===== config.mk =====
export PLATFORM = ihp-sg13g2
export DESIGN_NAME = rq_wr_splitter
export DESIGN_NICKNAME = d
export VERILOG_FILES = /design/src/rtl/rq_pkg.sv /design/src/rtl/rq_tlp_len_calc.sv /design/src/rtl/rq_wr_splitter.sv
export SDC_FILE = /design/constraint.sdc
export NUM_CORES = 1
export LEC_CHECK = 0
export ABC_AREA = 1
export BUFFER_PORTS_ARGS = -buffer_cell sg13g2_buf_2
export CAP_MARGIN = 20
export CORE_MARGIN = 30
export CORE_UTILIZATION = 45
export DETAILED_ROUTE_END_ITERATION = 6
export PLACE_DENSITY = 0.71
export SYNTH_ARGS = -nofsm -noshare
export SYNTH_HDL_FRONTEND = slang
export SYNTH_SLANG_ARGS = --single-unit

===== constraint.sdc =====
create_clock -name clk -period 2.9 [get_ports clk]
set_input_delay 0.58 -clock clk [delete_from_list [all_inputs] [get_ports clk]]
set_output_delay 0.58 -clock clk [all_outputs]
set_load 0.01 [all_outputs]

===== src/rtl/rq_pkg.sv =====
// rq_pkg: descriptor layout, FSM states and helpers shared by the RQ write splitter.
package rq_pkg;

  localparam int DESC_ADDR_LSB  = 2;
  localparam int DESC_ADDR_MSB  = 63;
  localparam int DESC_LEN_LSB   = 64;
  localparam int DESC_LEN_MSB   = 74;
  localparam int DESC_TYPE_LSB  = 75;
  localparam int DESC_TYPE_MSB  = 78;
  localparam int DESC_REQID_LSB = 80;
  localparam int DESC_REQID_MSB = 95;
  localparam int DESC_TAG_LSB   = 96;
  localparam int DESC_TAG_MSB   = 103;

  localparam logic [3:0] REQ_MEMWR = 4'b0001;
  localparam int LANES   = 8;
  localparam int DW_BITS = 32;

  typedef enum logic [1:0] {
    ST_IDLE = 2'd0,
    ST_PLAN = 2'd1,
    ST_XFER = 2'd2
  } state_e;

  // Codes 6 and 7 are reserved and fall back to 4KB.
  function automatic logic [10:0] mps_to_dw(input logic [2:0] code);
    logic [10:0] dw;
    case (code)
      3'd0:    dw = 11'd32;
      3'd1:    dw = 11'd64;
      3'd2:    dw = 11'd128;
      3'd3:    dw = 11'd256;
      3'd4:    dw = 11'd512;
      default: dw = 11'd1024;
    endcase
    return dw;
  endfunction

  function automatic logic [127:0] pack_desc(
    input logic [61:0] addr_dw,
    input logic [10:0] len,
    input logic [15:0] req_id,
    input logic [7:0]  tag
  );
    logic [127:0] d;
    d = '0;
    d[DESC_ADDR_MSB:DESC_ADDR_LSB]   = addr_dw;
    d[DESC_LEN_MSB:DESC_LEN_LSB]     = len;
    d[DESC_TYPE_MSB:DESC_TYPE_LSB]   = REQ_MEMWR;
    d[DESC_REQID_MSB:DESC_REQID_LSB] = req_id;
    d[DESC_TAG_MSB:DESC_TAG_LSB]     = tag;
    return d;
  endfunction

endpackage


===== src/rtl/rq_tlp_len_calc.sv =====
// rq_tlp_len_calc: next TLP length = min(remaining, MPS, DWs to the 4KB boundary),
// plus the number of 256-bit beats that length occupies.
module rq_tlp_len_calc #(
  parameter int LEN_W = 16
) (
  input  logic [LEN_W-1:0] rem_i,
  input  logic [10:0]      mps_dw_i,
  input  logic [11:0]      addr_lo_i,
  output logic [10:0]      tlp_len_o,
  output logic [7:0]       beats_o
);

  localparam int CW = (LEN_W > 13) ? LEN_W : 13;

  logic [12:0]   bnd_dw;
  logic [CW-1:0] rem_w;
  logic [CW-1:0] mps_w;
  logic [CW-1:0] bnd_w;
  logic [CW-1:0] min_a;
  logic [CW-1:0] min_b;

  // A page-aligned address yields a full 1024 DW of room.
  assign bnd_dw = (13'd4096 - {1'b0, addr_lo_i}) >> 2;

  assign rem_w = CW'(rem_i);
  assign mps_w = CW'(mps_dw_i);
  assign bnd_w = CW'(bnd_dw);

  assign min_a = (rem_w < mps_w) ? rem_w : mps_w;
  assign min_b = (min_a < bnd_w) ? min_a : bnd_w;

  assign tlp_len_o = 11'(min_b);
  assign beats_o   = 8'((tlp_len_o + 11'd7) >> 3);

endmodule


===== src/rtl/rq_wr_splitter.sv =====
// rq_wr_splitter: splits a write command into MPS/4KB-bounded MemWr TLPs for the RQ gearbox.
// Build option RQ_SPLIT_TAG_EN: per-TLP wrapping tag counter; otherwise the tag is always 0.
module rq_wr_splitter
  import rq_pkg::*;
#(
  parameter int          DATA_WIDTH = 256,
  parameter int          LEN_W      = 16,
  parameter logic [15:0] REQ_ID     = 16'h0000
) (
  input  logic                  clk,
  input  logic                  rst,
  input  logic [2:0]            cfg_mps,
  input  logic                  cmd_valid,
  output logic                  cmd_ready,
  input  logic [63:0]           cmd_addr,
  input  logic [LEN_W-1:0]      cmd_len_dw,
  output logic                  addr_err,
  input  logic [DATA_WIDTH-1:0] in_data,
  input  logic                  in_valid,
  output logic                  in_ready,
  output logic [127:0]          descriptor,
  output logic [DATA_WIDTH-1:0] rq_payload,
  output logic [10:0]           rq_payload_dw_count,
  output logic                  rq_payload_sop,
  output logic                  rq_payload_last,
  output logic                  rq_valid,
  input  logic                  rq_ready,
  output logic                  busy
);

  state_e                state_q;
  logic [63:0]           cur_addr_q;
  logic [LEN_W-1:0]      rem_q;
  logic [LEN_W-1:0]      rem_d;
  logic [10:0]           mps_dw_q;
  logic [10:0]           tlp_len_q;
  logic [7:0]            beats_q;
  logic [7:0]            beat_cnt_q;
  logic [7:0]            tag_q;
  logic                  addr_err_q;

  logic [127:0]          desc_q;
  logic [DATA_WIDTH-1:0] payload_q;
  logic [DATA_WIDTH-1:0] payload_d;
  logic [10:0]           dw_cnt_q;
  logic                  sop_q;
  logic                  last_q;
  logic                  rq_valid_q;

  logic [10:0]           calc_len;
  logic [7:0]            calc_beats;
  logic                  out_adv;
  logic                  in_fire;
  logic                  is_last;
  logic [3:0]            keep_lanes;

  rq_tlp_len_calc #(.LEN_W(LEN_W)) u_len_calc (
    .rem_i     (rem_q),
    .mps_dw_i  (mps_dw_q),
    .addr_lo_i (cur_addr_q[11:0]),
    .tlp_len_o (calc_len),
    .beats_o   (calc_beats)
  );

  assign out_adv   = !rq_valid_q || rq_ready;
  assign in_ready  = (state_q == ST_XFER) && out_adv;
  assign in_fire   = in_valid && in_ready;
  assign is_last   = (beat_cnt_q == beats_q - 8'd1);
  assign cmd_ready = (state_q == ST_IDLE) && !rst;
  assign busy      = (state_q != ST_IDLE);
  assign rem_d     = rem_q - LEN_W'(tlp_len_q);

  // Number of live DW lanes in the final beat of a TLP (1..8).
  assign keep_lanes = (tlp_len_q[2:0] == 3'd0) ? 4'd8 : {1'b0, tlp_len_q[2:0]};

  for (genvar gi = 0; gi < LANES; gi++) begin : g_lane
    assign payload_d[gi*DW_BITS +: DW_BITS] =
      (!is_last || (4'(gi) < keep_lanes)) ? in_data[gi*DW_BITS +: DW_BITS] : '0;
  end

`ifdef RQ_SPLIT_TAG_EN
  always_ff @(posedge clk) begin
    if (rst) begin
      tag_q <= 8'h00;
    end else if (in_fire && is_last) begin
      tag_q <= tag_q + 8'h01;
    end
  end
`else
  assign tag_q = 8'h00;
`endif

  always_ff @(posedge clk) begin
    if (rst) begin
      state_q    <= ST_IDLE;
      cur_addr_q <= '0;
      rem_q      <= '0;
      mps_dw_q   <= '0;
      tlp_len_q  <= '0;
      beats_q    <= '0;
      beat_cnt_q <= '0;
      addr_err_q <= 1'b0;
      desc_q     <= '0;
      payload_q  <= '0;
      dw_cnt_q   <= '0;
      sop_q      <= 1'b0;
      last_q     <= 1'b0;
      rq_valid_q <= 1'b0;
    end else begin
      addr_err_q <= 1'b0;
      case (state_q)
        ST_IDLE: begin
          if (cmd_valid) begin
            cur_addr_q <= {cmd_addr[63:5], 5'b0};
            rem_q      <= cmd_len_dw;
            mps_dw_q   <= mps_to_dw(cfg_mps);
            addr_err_q <= |cmd_addr[4:0];
            if (cmd_len_dw != '0) state_q <= ST_PLAN;
          end
        end
        ST_PLAN: begin
          tlp_len_q  <= calc_len;
          beats_q    <= calc_beats;
          beat_cnt_q <= 8'd0;
          state_q    <= ST_XFER;
        end
        ST_XFER: begin
          if (in_fire) begin
            beat_cnt_q <= beat_cnt_q + 8'd1;
            if (is_last) begin
              cur_addr_q <= cur_addr_q + {51'd0, tlp_len_q, 2'b00};
              rem_q      <= rem_d;
              state_q    <= (rem_d != '0) ? ST_PLAN : ST_IDLE;
            end
          end
        end
        default: state_q <= ST_IDLE;
      endcase

      // Output stage: holds while stalled, otherwise loads a beat or drains.
      if (out_adv) begin
        rq_valid_q <= in_fire;
        if (in_fire) begin
          desc_q    <= pack_desc(cur_addr_q[63:2], tlp_len_q, REQ_ID, tag_q);
          payload_q <= payload_d;
          dw_cnt_q  <= tlp_len_q;
          sop_q     <= (beat_cnt_q == 8'd0);
          last_q    <= is_last;
        end
      end
    end
  end

  assign addr_err            = addr_err_q;
  assign descriptor          = desc_q;
  assign rq_payload          = payload_q;
  assign rq_payload_dw_count = dw_cnt_q;
  assign rq_payload_sop      = sop_q;
  assign rq_payload_last     = last_q;
  assign rq_valid            = rq_valid_q;

endmodule

==> flow_metrics.py, run 1 <==
metrics = {
    "worst_setup_path": {
        "worst_setup_path_end_kind": "flop",
        "r2r_start": "tlp_len_q[0]",
        "regToRegEndpoint": "cur_addr_q[3]",
        "endpoint": "cur_addr_q[3]",
        "required_ns": 3.07,
        "critPathLaunch": "tlp_len_q[0]",
        "cp_max_fo": 3,
        "slowest_stage": "dfrbpq_2",
        "critPathMaxStageDelay_ns": 0.19,
        "worst_ep_arrival_time_ns": 3.21,
        "critPathKind": "flop to flop",
        "start_kind": "flop",
        "ff2ff_setup_slack_ns": -0.14,
        "ff2ff_path_depth": 38,
        "crit_top_cell": "buf_1",
    },
    "place": {
        "dp_hpwl_um": 108000,
        "numPortBuffers": 691,
        "gp_congestion": 0.678,
    },
    "yosys": {
        "ys_types": 38,
        "synth_area_um2": 41600,
        "syn_area_per_cell_um2": 15.2,
        "ys_seq_elements": 447,
        "synth_ff_type": "dfrbpq_1",
        "yosysSeqAreaShare": 0.526,
        "synth_cells": 2738,
        "ys_warn_count": 1,
    },
    "timing": {
        "rsz0062_at_grt": "yes",
        "clock-skew-final_ns": 0.00723,
        "drv_fanout": 0,
        "tightest_slew_ns": 0.816,
        "finalCritPeriodShare": 1.05,
        "relSlewSlack": 0.675,
        "slew_viol_final": 0,
        "final.setup.worst_slack_ns": -0.144,
        "fmax_mhz": 329,
        "setup_viol": 3,
        "min_period_ns": 3.04,
        "hold_viol": 0,
    },
    "floorplan": {
        "dieArea_um2": 133000,
        "die_w_um": 364,
        "start_util": 0.454,
        "io_pins": 746,
        "row_count": 80,
        "taps": 0,
        "core_um2": 91700,
        "die_h_um": 364,
    },
    "global_route": {
        "grt_overflow": 0,
        "antenna_found_initial": 0,
        "grt_pass1_vias": 22400,
        "track_usage": 0.120,
        "grt_pass1_wl_um": 179000,
        "grt_max_degree": 9,
    },
    "power_and_ir_drop": {
        "power_mw": 17.0,
        "leakagePower_nw": 2560,
        "powerDensity_nw_per_um2": 310,
        "irDropWorstVdd_mv": 9.03,
    },
    "cells_and_area": {
        "syn_to_final_growth_pct": 31.9,
        "final_nets": 4412,
        "diodes": 0,
        "mostFrequentLayoutCell": "buf_2",
        "final_layout_size_suffix_gt1_frac": 0.210,
        "layout_common_cells": "709 x buf_2, 447 x a21oi_1, 447 x tiehi",
        "fin_util": 0.598,
    },
    "run": {
        "cap_violations": 0,
    },
    "routing": {
        "wl_metal3_um": 60700,
        "drc_errors": 0,
        "viasPerCell": 5.56,
        "num_vias": 22600,
        "wl_um": 129000,
        "drt_iter0_markers": 1384,
        "drt-metal2-wl_um": 64900,
        "ant_nets": 0,
        "wl_metal4_um": 3700,
        "post_drt_wl_per_cell_um": 31.8,
        "top_layer": "Metal5",
        "drt-pass1-iter-count": 5,
    },
    "clocking": {
        "clockRootBuffer": "buf_16",
        "cts_tree": "built",
        "htree_levels": 3,
        "cts_buffers": 65,
        "cts_buffer_depth": 3,
        "clock-sinks": 447,
        "clk_latency_ns": 0.30,
        "clk_pin_slew_ns": 0.03,
    },
    "outcome": {
        "failed_checks": "setup timing",
        "outcome": "finished, violations left",
    },
    "hold_path": {
        "hp-class": "flop to flop",
    },
}
worst max-delay path: cells and delay by family (launching register included):
kind	cells	cell delay [ns]
buffers and inverters	33	2.35
and+or+nand+nor	3	0.21
DFF	1	0.19
AOI/OAI and AO/OA	2	0.15
worst min path at each step:
stage | start | endpoint | slack (ns) | cells after the start
2_1_floorplan | mps_dw_q[6] | mps_dw_q[6] | 0.27 | 2
3_3_place_gp | rq_payload[6] | rq_payload[6] | 0.27 | 2
3_5_place_dp | rq_payload[11] | rq_payload[11] | 0.28 | 2
4_1_cts | rq_payload[11] | rq_payload[11] | 0.29 | 2
5_1_grt | rq_payload[26] | rq_payload[26] | 0.30 | 2
6_report | rq_payload[11] | rq_payload[11] | 0.28 | 2
cell type report:
cell class,instances,area (um^2)
clock buffers,65,2950
clock inverters,1,5.44
fillers,5093,36900
inverters,198,1100
multi-input cells,1771,16100
flip-flops and latches,447,21900
tie cells,501,3640
repair buffers,1084,9210
logic make-up after synthesis:
group	share of synthesized area
compound gates	0.172
flops	0.526
simple gates	0.188
xor+xnor	0.0244
buf+inv	0.0889
other cells	0.000349
stage by stage:
| step | TNS (ns) | std cells | hold WS, ns | setup WS [ns] | instance area [um^2] |
|---|---|---|---|---|---|
| floorplan | 0 | 3237 | 0.272 | 0.413 | 45200 |
| finish | -0.201 | 4067 | 0.282 | -0.144 | 54900 |
| global placement | 0 | 3896 | 0.274 | 0.0527 | 51000 |
| detailed placement | -0.236 | 3898 | 0.278 | -0.0522 | 51000 |
| CTS | 0 | 3966 | 0.286 | 0.00368 | 54000 |
| global route | -2.17 | 4067 | 0.300 | -0.309 | 54900 |
Yosys cell counts, types with 4 or more instances:
cell type,number,share of area
nand3_1,279,0.061
inv_2,6,0.0010
o21ai_1,251,0.055
dfrbpq_1,447,0.53
nand2b_1,28,0.0061
buf_4,7,0.0024
nor3_1,28,0.0061
and2_1,4,0.00087
a22oi_1,12,0.0031
a21o_1,40,0.012
buf_8,5,0.0028
nor2b_1,9,0.0020
a221oi_1,7,0.0024
a21oi_1,451,0.098
inv_1,190,0.025
nand2_2,19,0.0050
nand4_1,12,0.0031
nor2_1,72,0.013
buf_2,16,0.0035
nor2_2,7,0.0018
nand2_1,439,0.077
nor3_2,13,0.0051
xor2_1,8,0.0028
buf_1,289,0.050
xnor2_1,62,0.022
nand3b_1,6,0.0018
nor4_1,12,0.0031
registers in the layout, summed over array words and instances, names as in the netlist, 2 cells and up:
register             flops
tlp_len_q               11
beats_q                  8
mps_dw_q                 6
beat_cnt_q               8
rq_payload_dw_count     10
rq_payload             256
cur_addr_q              62
rem_q                   16
state_q                  2
descriptor              64
power breakdown:
part	internal [mW]	switching (mW)	total, mW
Sequential	9.02	0.247	9.26
Clock	3.26	1.83	5.09
Combinational	1.01	1.64	2.65
per-layer routing:
metal,global-route usage,vias up
Metal5,0,-
Metal4,0.00178,22
Metal3,0.206,588
Metal2,0.280,10400
Metal1,-,11600
timing repair:
item                                    4_1_cts  5_1_grt
setup buffers                                 2      101
endpoints found under the setup margin        7       38
pin swaps                                     2       40
gates resized for setup                       0       21
hold buffers                                  0        0
No activity file was read; power rests on OpenSTA's default activity.
==> run 2, diff against run 1 <==
--- a/config.mk
+++ b/config.mk
@@ -9,9 +9,10 @@
 export BUFFER_PORTS_ARGS = -buffer_cell sg13g2_buf_2
 export CAP_MARGIN = 20
 export CORE_MARGIN = 30
-export CORE_UTILIZATION = 45
+export CORE_UTILIZATION = 39
 export DETAILED_ROUTE_END_ITERATION = 6
-export PLACE_DENSITY = 0.71
+export PLACE_DENSITY = 0.66
+export SLEW_MARGIN = 20
 export SYNTH_ARGS = -nofsm -noshare
 export SYNTH_HDL_FRONTEND = slang
 export SYNTH_SLANG_ARGS = --single-unit
==> constraint.sdc (replaced) <==
create_clock -name clk -period 2.5 [get_ports clk]
set_input_delay 0.5 -clock clk [delete_from_list [all_inputs] [get_ports clk]]
set_output_delay 0.5 -clock clk [all_outputs]
set_load 0.01 [all_outputs]
==> run 2 against run 1 <==
Net effect:
- the run still ends with setup timing unresolved
- clock power up 17%
- setup slack better by 0.0052 ns
- register-to-register slack about the same
- critical endpoint is now cur_addr_q[40]
- largest power group unchanged
==> flow_metrics.py, run 2 (synthesized netlist as in run 1, its figures left out) <==
metrics = {
    "cells_and_area": {
        "diodes": 0,
        "layout_common_cells": "738 x buf_2, 447 x tiehi, 445 x dfrbpq_1",
        "fill_cells": 6238,
        "largest_register_ffs": 256,
        "final_nets": 4493,
        "mostFrequentLayoutCell": "buf_2",
        "design_area_um2": 55800,
        "syn_to_final_growth_pct": 34.2,
        "final_layout_size_suffix_gt1_frac": 0.224,
        "instances_no_fill": 4148,
    },
    "timing": {
        "clock-skew-final_ns": 0.00875,
        "setup_viol": 25,
        "rsz0062_at_grt": "yes",
        "relSlewSlack": 0.784,
        "fmax_mhz": 379,
        "finalCritPeriodShare": 1.06,
        "hold_viol": 0,
        "tns_ns": -2.17,
        "min_period_ns": 2.64,
        "final.setup.worst_slack_ns": -0.139,
        "drv_fanout": 0,
        "tightest_slew_ns": 0.541,
        "slew_viol_final": 0,
    },
    "outcome": {
        "failed_checks": "setup timing",
        "outcome": "finished, violations left",
    },
    "clocking": {
        "clk_pin_slew_ns": 0.03,
        "clockRootBuffer": "buf_16",
        "htree_levels": 3,
        "cts_tree": "built",
        "cts_buffer_depth": 3,
        "clock-sinks": 447,
        "cts_buffers": 65,
        "clk_latency_ns": 0.30,
    },
    "place": {
        "dp_hpwl_um": 110000,
        "numPortBuffers": 691,
        "dpl_cell_area_um2": 51900,
        "gp_congestion": 0.645,
        "pre_cts_ws_ns": -0.108,
        "dp_cells": 3991,
    },
    "power_and_ir_drop": {
        "irDropWorstVdd_mv": 10.9,
        "switching_share": 0.221,
        "p_clk_frac": 0.298,
        "powerDensity_nw_per_um2": 357,
        "pwr-share-comb": 0.163,
        "switchingPower_mw": 4.41,
        "p_int_mw": 15.5,
        "leakagePower_nw": 3390,
        "pwr-share-seq": 0.538,
    },
    "global_route": {
        "grt_pass1_wl_um": 183000,
        "antenna_found_initial": 0,
        "grt_max_degree": 9,
        "track_usage": 0.109,
        "grt_pass1_vias": 22700,
        "grt_overflow": 0,
    },
    "routing": {
        "drc_errors": 0,
        "drt_iter0_markers": 1233,
        "drt-pass1-iter-count": 4,
        "viasPerCell": 5.46,
        "post_drt_wl_per_cell_um": 31.6,
        "wl_um": 131000,
        "num_vias": 22600,
        "wl_metal3_um": 61800,
        "drt-metal2-wl_um": 65400,
        "wl_metal4_um": 3800,
        "ant_nets": 0,
    },
    "floorplan": {
        "row_count": 86,
        "die_h_um": 387,
        "taps": 0,
        "start_util": 0.393,
        "dieArea_um2": 149000,
        "core_um2": 106000,
        "die_w_um": 387,
        "io_pins": 746,
    },
    "worst_setup_path": {
        "worst_setup_path_end_kind": "flop",
        "cp_max_fo": 5,
        "ff2ff_setup_slack_ns": -0.14,
        "regToRegEndpoint": "cur_addr_q[40]",
        "worst_ep_arrival_time_ns": 2.81,
        "r2r_start": "tlp_len_q[1]",
        "start_kind": "flop",
        "required_ns": 2.67,
        "critPathKind": "flop to flop",
        "ff2ff_path_depth": 25,
    },
    "hold_path": {
        "hp-class": "flop to flop",
        "worstHoldPathCells": 2,
        "holdPathEnd": "rq_payload[6]",
        "hp-start": "rq_payload[6]",
    },
    "run": {
        "cap_violations": 0,
    },
}
==> run 2: cell count changes in the layout (fill, tap and decap cells not counted), moves of 3 or more <==
cell,change
dfrbpq_1,+3
a21oi_1,-12
buf_2,+29
nand2_1,-13
inv_1,-3
inv_2,+3
buf_4,+9
a21oi_2,+12
buf_1,+34
dfrbpq_2,-3
buf_8,+9
nand2_2,+13
==> run 2: critical path, cell delays in order (launching register included) <==
cell and delay [ns]:
dfrbpq_2 0.21, inv_4 0.03, nand2_2 0.04, a21oi_2 0.07, nand2_2 0.04, nand3_1 0.08, nand3_1 0.09, nand3_1 0.12
buf_1 0.11, nand2_2 0.04, nand3_1 0.11, nand2_2 0.05, nand3_1 0.08, nand2_2 0.06, nand4_1 0.10, buf_4 0.13
nor3_2 0.08, buf_2 0.10, nand4_1 0.15, nor3_2 0.14, buf_1 0.09, buf_2 0.08, nand4_1 0.17, nand2b_1 0.13
a21o_1 0.12, a21oi_1 0.06
==> run 2: how the worst max path moves through the flow <==
stage | startpoint | to | slack [ns] | depth (start not counted)
3_3_place_gp | tlp_len_q[1] | cur_addr_q[60] | -0.03 | 27
4_1_cts | tlp_len_q[0] | cur_addr_q[57] | -0.03 | 28
2_1_floorplan | cur_addr_q[2] | beats_q[6] | 0.01 | 29
3_5_place_dp | tlp_len_q[1] | cur_addr_q[48] | -0.11 | 26
6_report | tlp_len_q[1] | cur_addr_q[40] | -0.14 | 25
5_1_grt | cur_addr_q[2] | cur_addr_q[60] | -0.42 | 28
==> run 2: cell type report <==
cell class | count | area (um^2) | share of cell area
Sequential cell | 447 | 21900 | 0.392
Multi-Input combinational cell | 1771 | 16200 | 0.290
Timing Repair Buffer | 1165 | 10100 | 0.180
Tie cell | 501 | 3640 | 0.0651
Clock buffer | 65 | 2950 | 0.0528
Inverter | 198 | 1110 | 0.0198
Clock inverter | 1 | 5.44 | 0.0000975
==> run 2: power by group through the flow <==
stage	clock network, mW	logic (mW)	registers, mW
after global placement	0	3.05	10.8
final	5.95	3.26	10.7
after floorplan	0	2.01	10.7
after CTS	5.99	3.12	10.7
after detailed placement	0	3.07	10.8
after global routing	6.25	3.61	10.8
==> run 2: metrics by stage <==
stage / power [mW] / util / hold slack (ns)
after floorplan: 12.7 / - / 0.272
after global placement: 13.8 / 0.490 / 0.275
after detailed placement: 13.9 / 0.490 / 0.277
after CTS: 19.8 / 0.526 / 0.285
after global routing: 20.6 / 0.527 / 0.298
final: 19.9 / 0.527 / 0.283
==> run 2: metal layers <==
metal | up-vias | track usage | share of wire
Metal1 | 11700 | - | -
Metal2 | 10400 | 0.256 | 0.50
Metal3 | 550 | 0.185 | 0.47
Metal4 | 5 | 0.00262 | 0.029
Metal5 | - | 0 | 0.00028
==> run 2: repair_timing <==
action / CTS / global route
hold buffers: 0 / 0
gates resized for setup: 10 / 69
pin swaps: 8 / 29
hold endpoints to repair: 0 / 0
endpoints found under the setup margin: 19 / 124
setup buffers: 114 / 28
cloned: 0 / 0
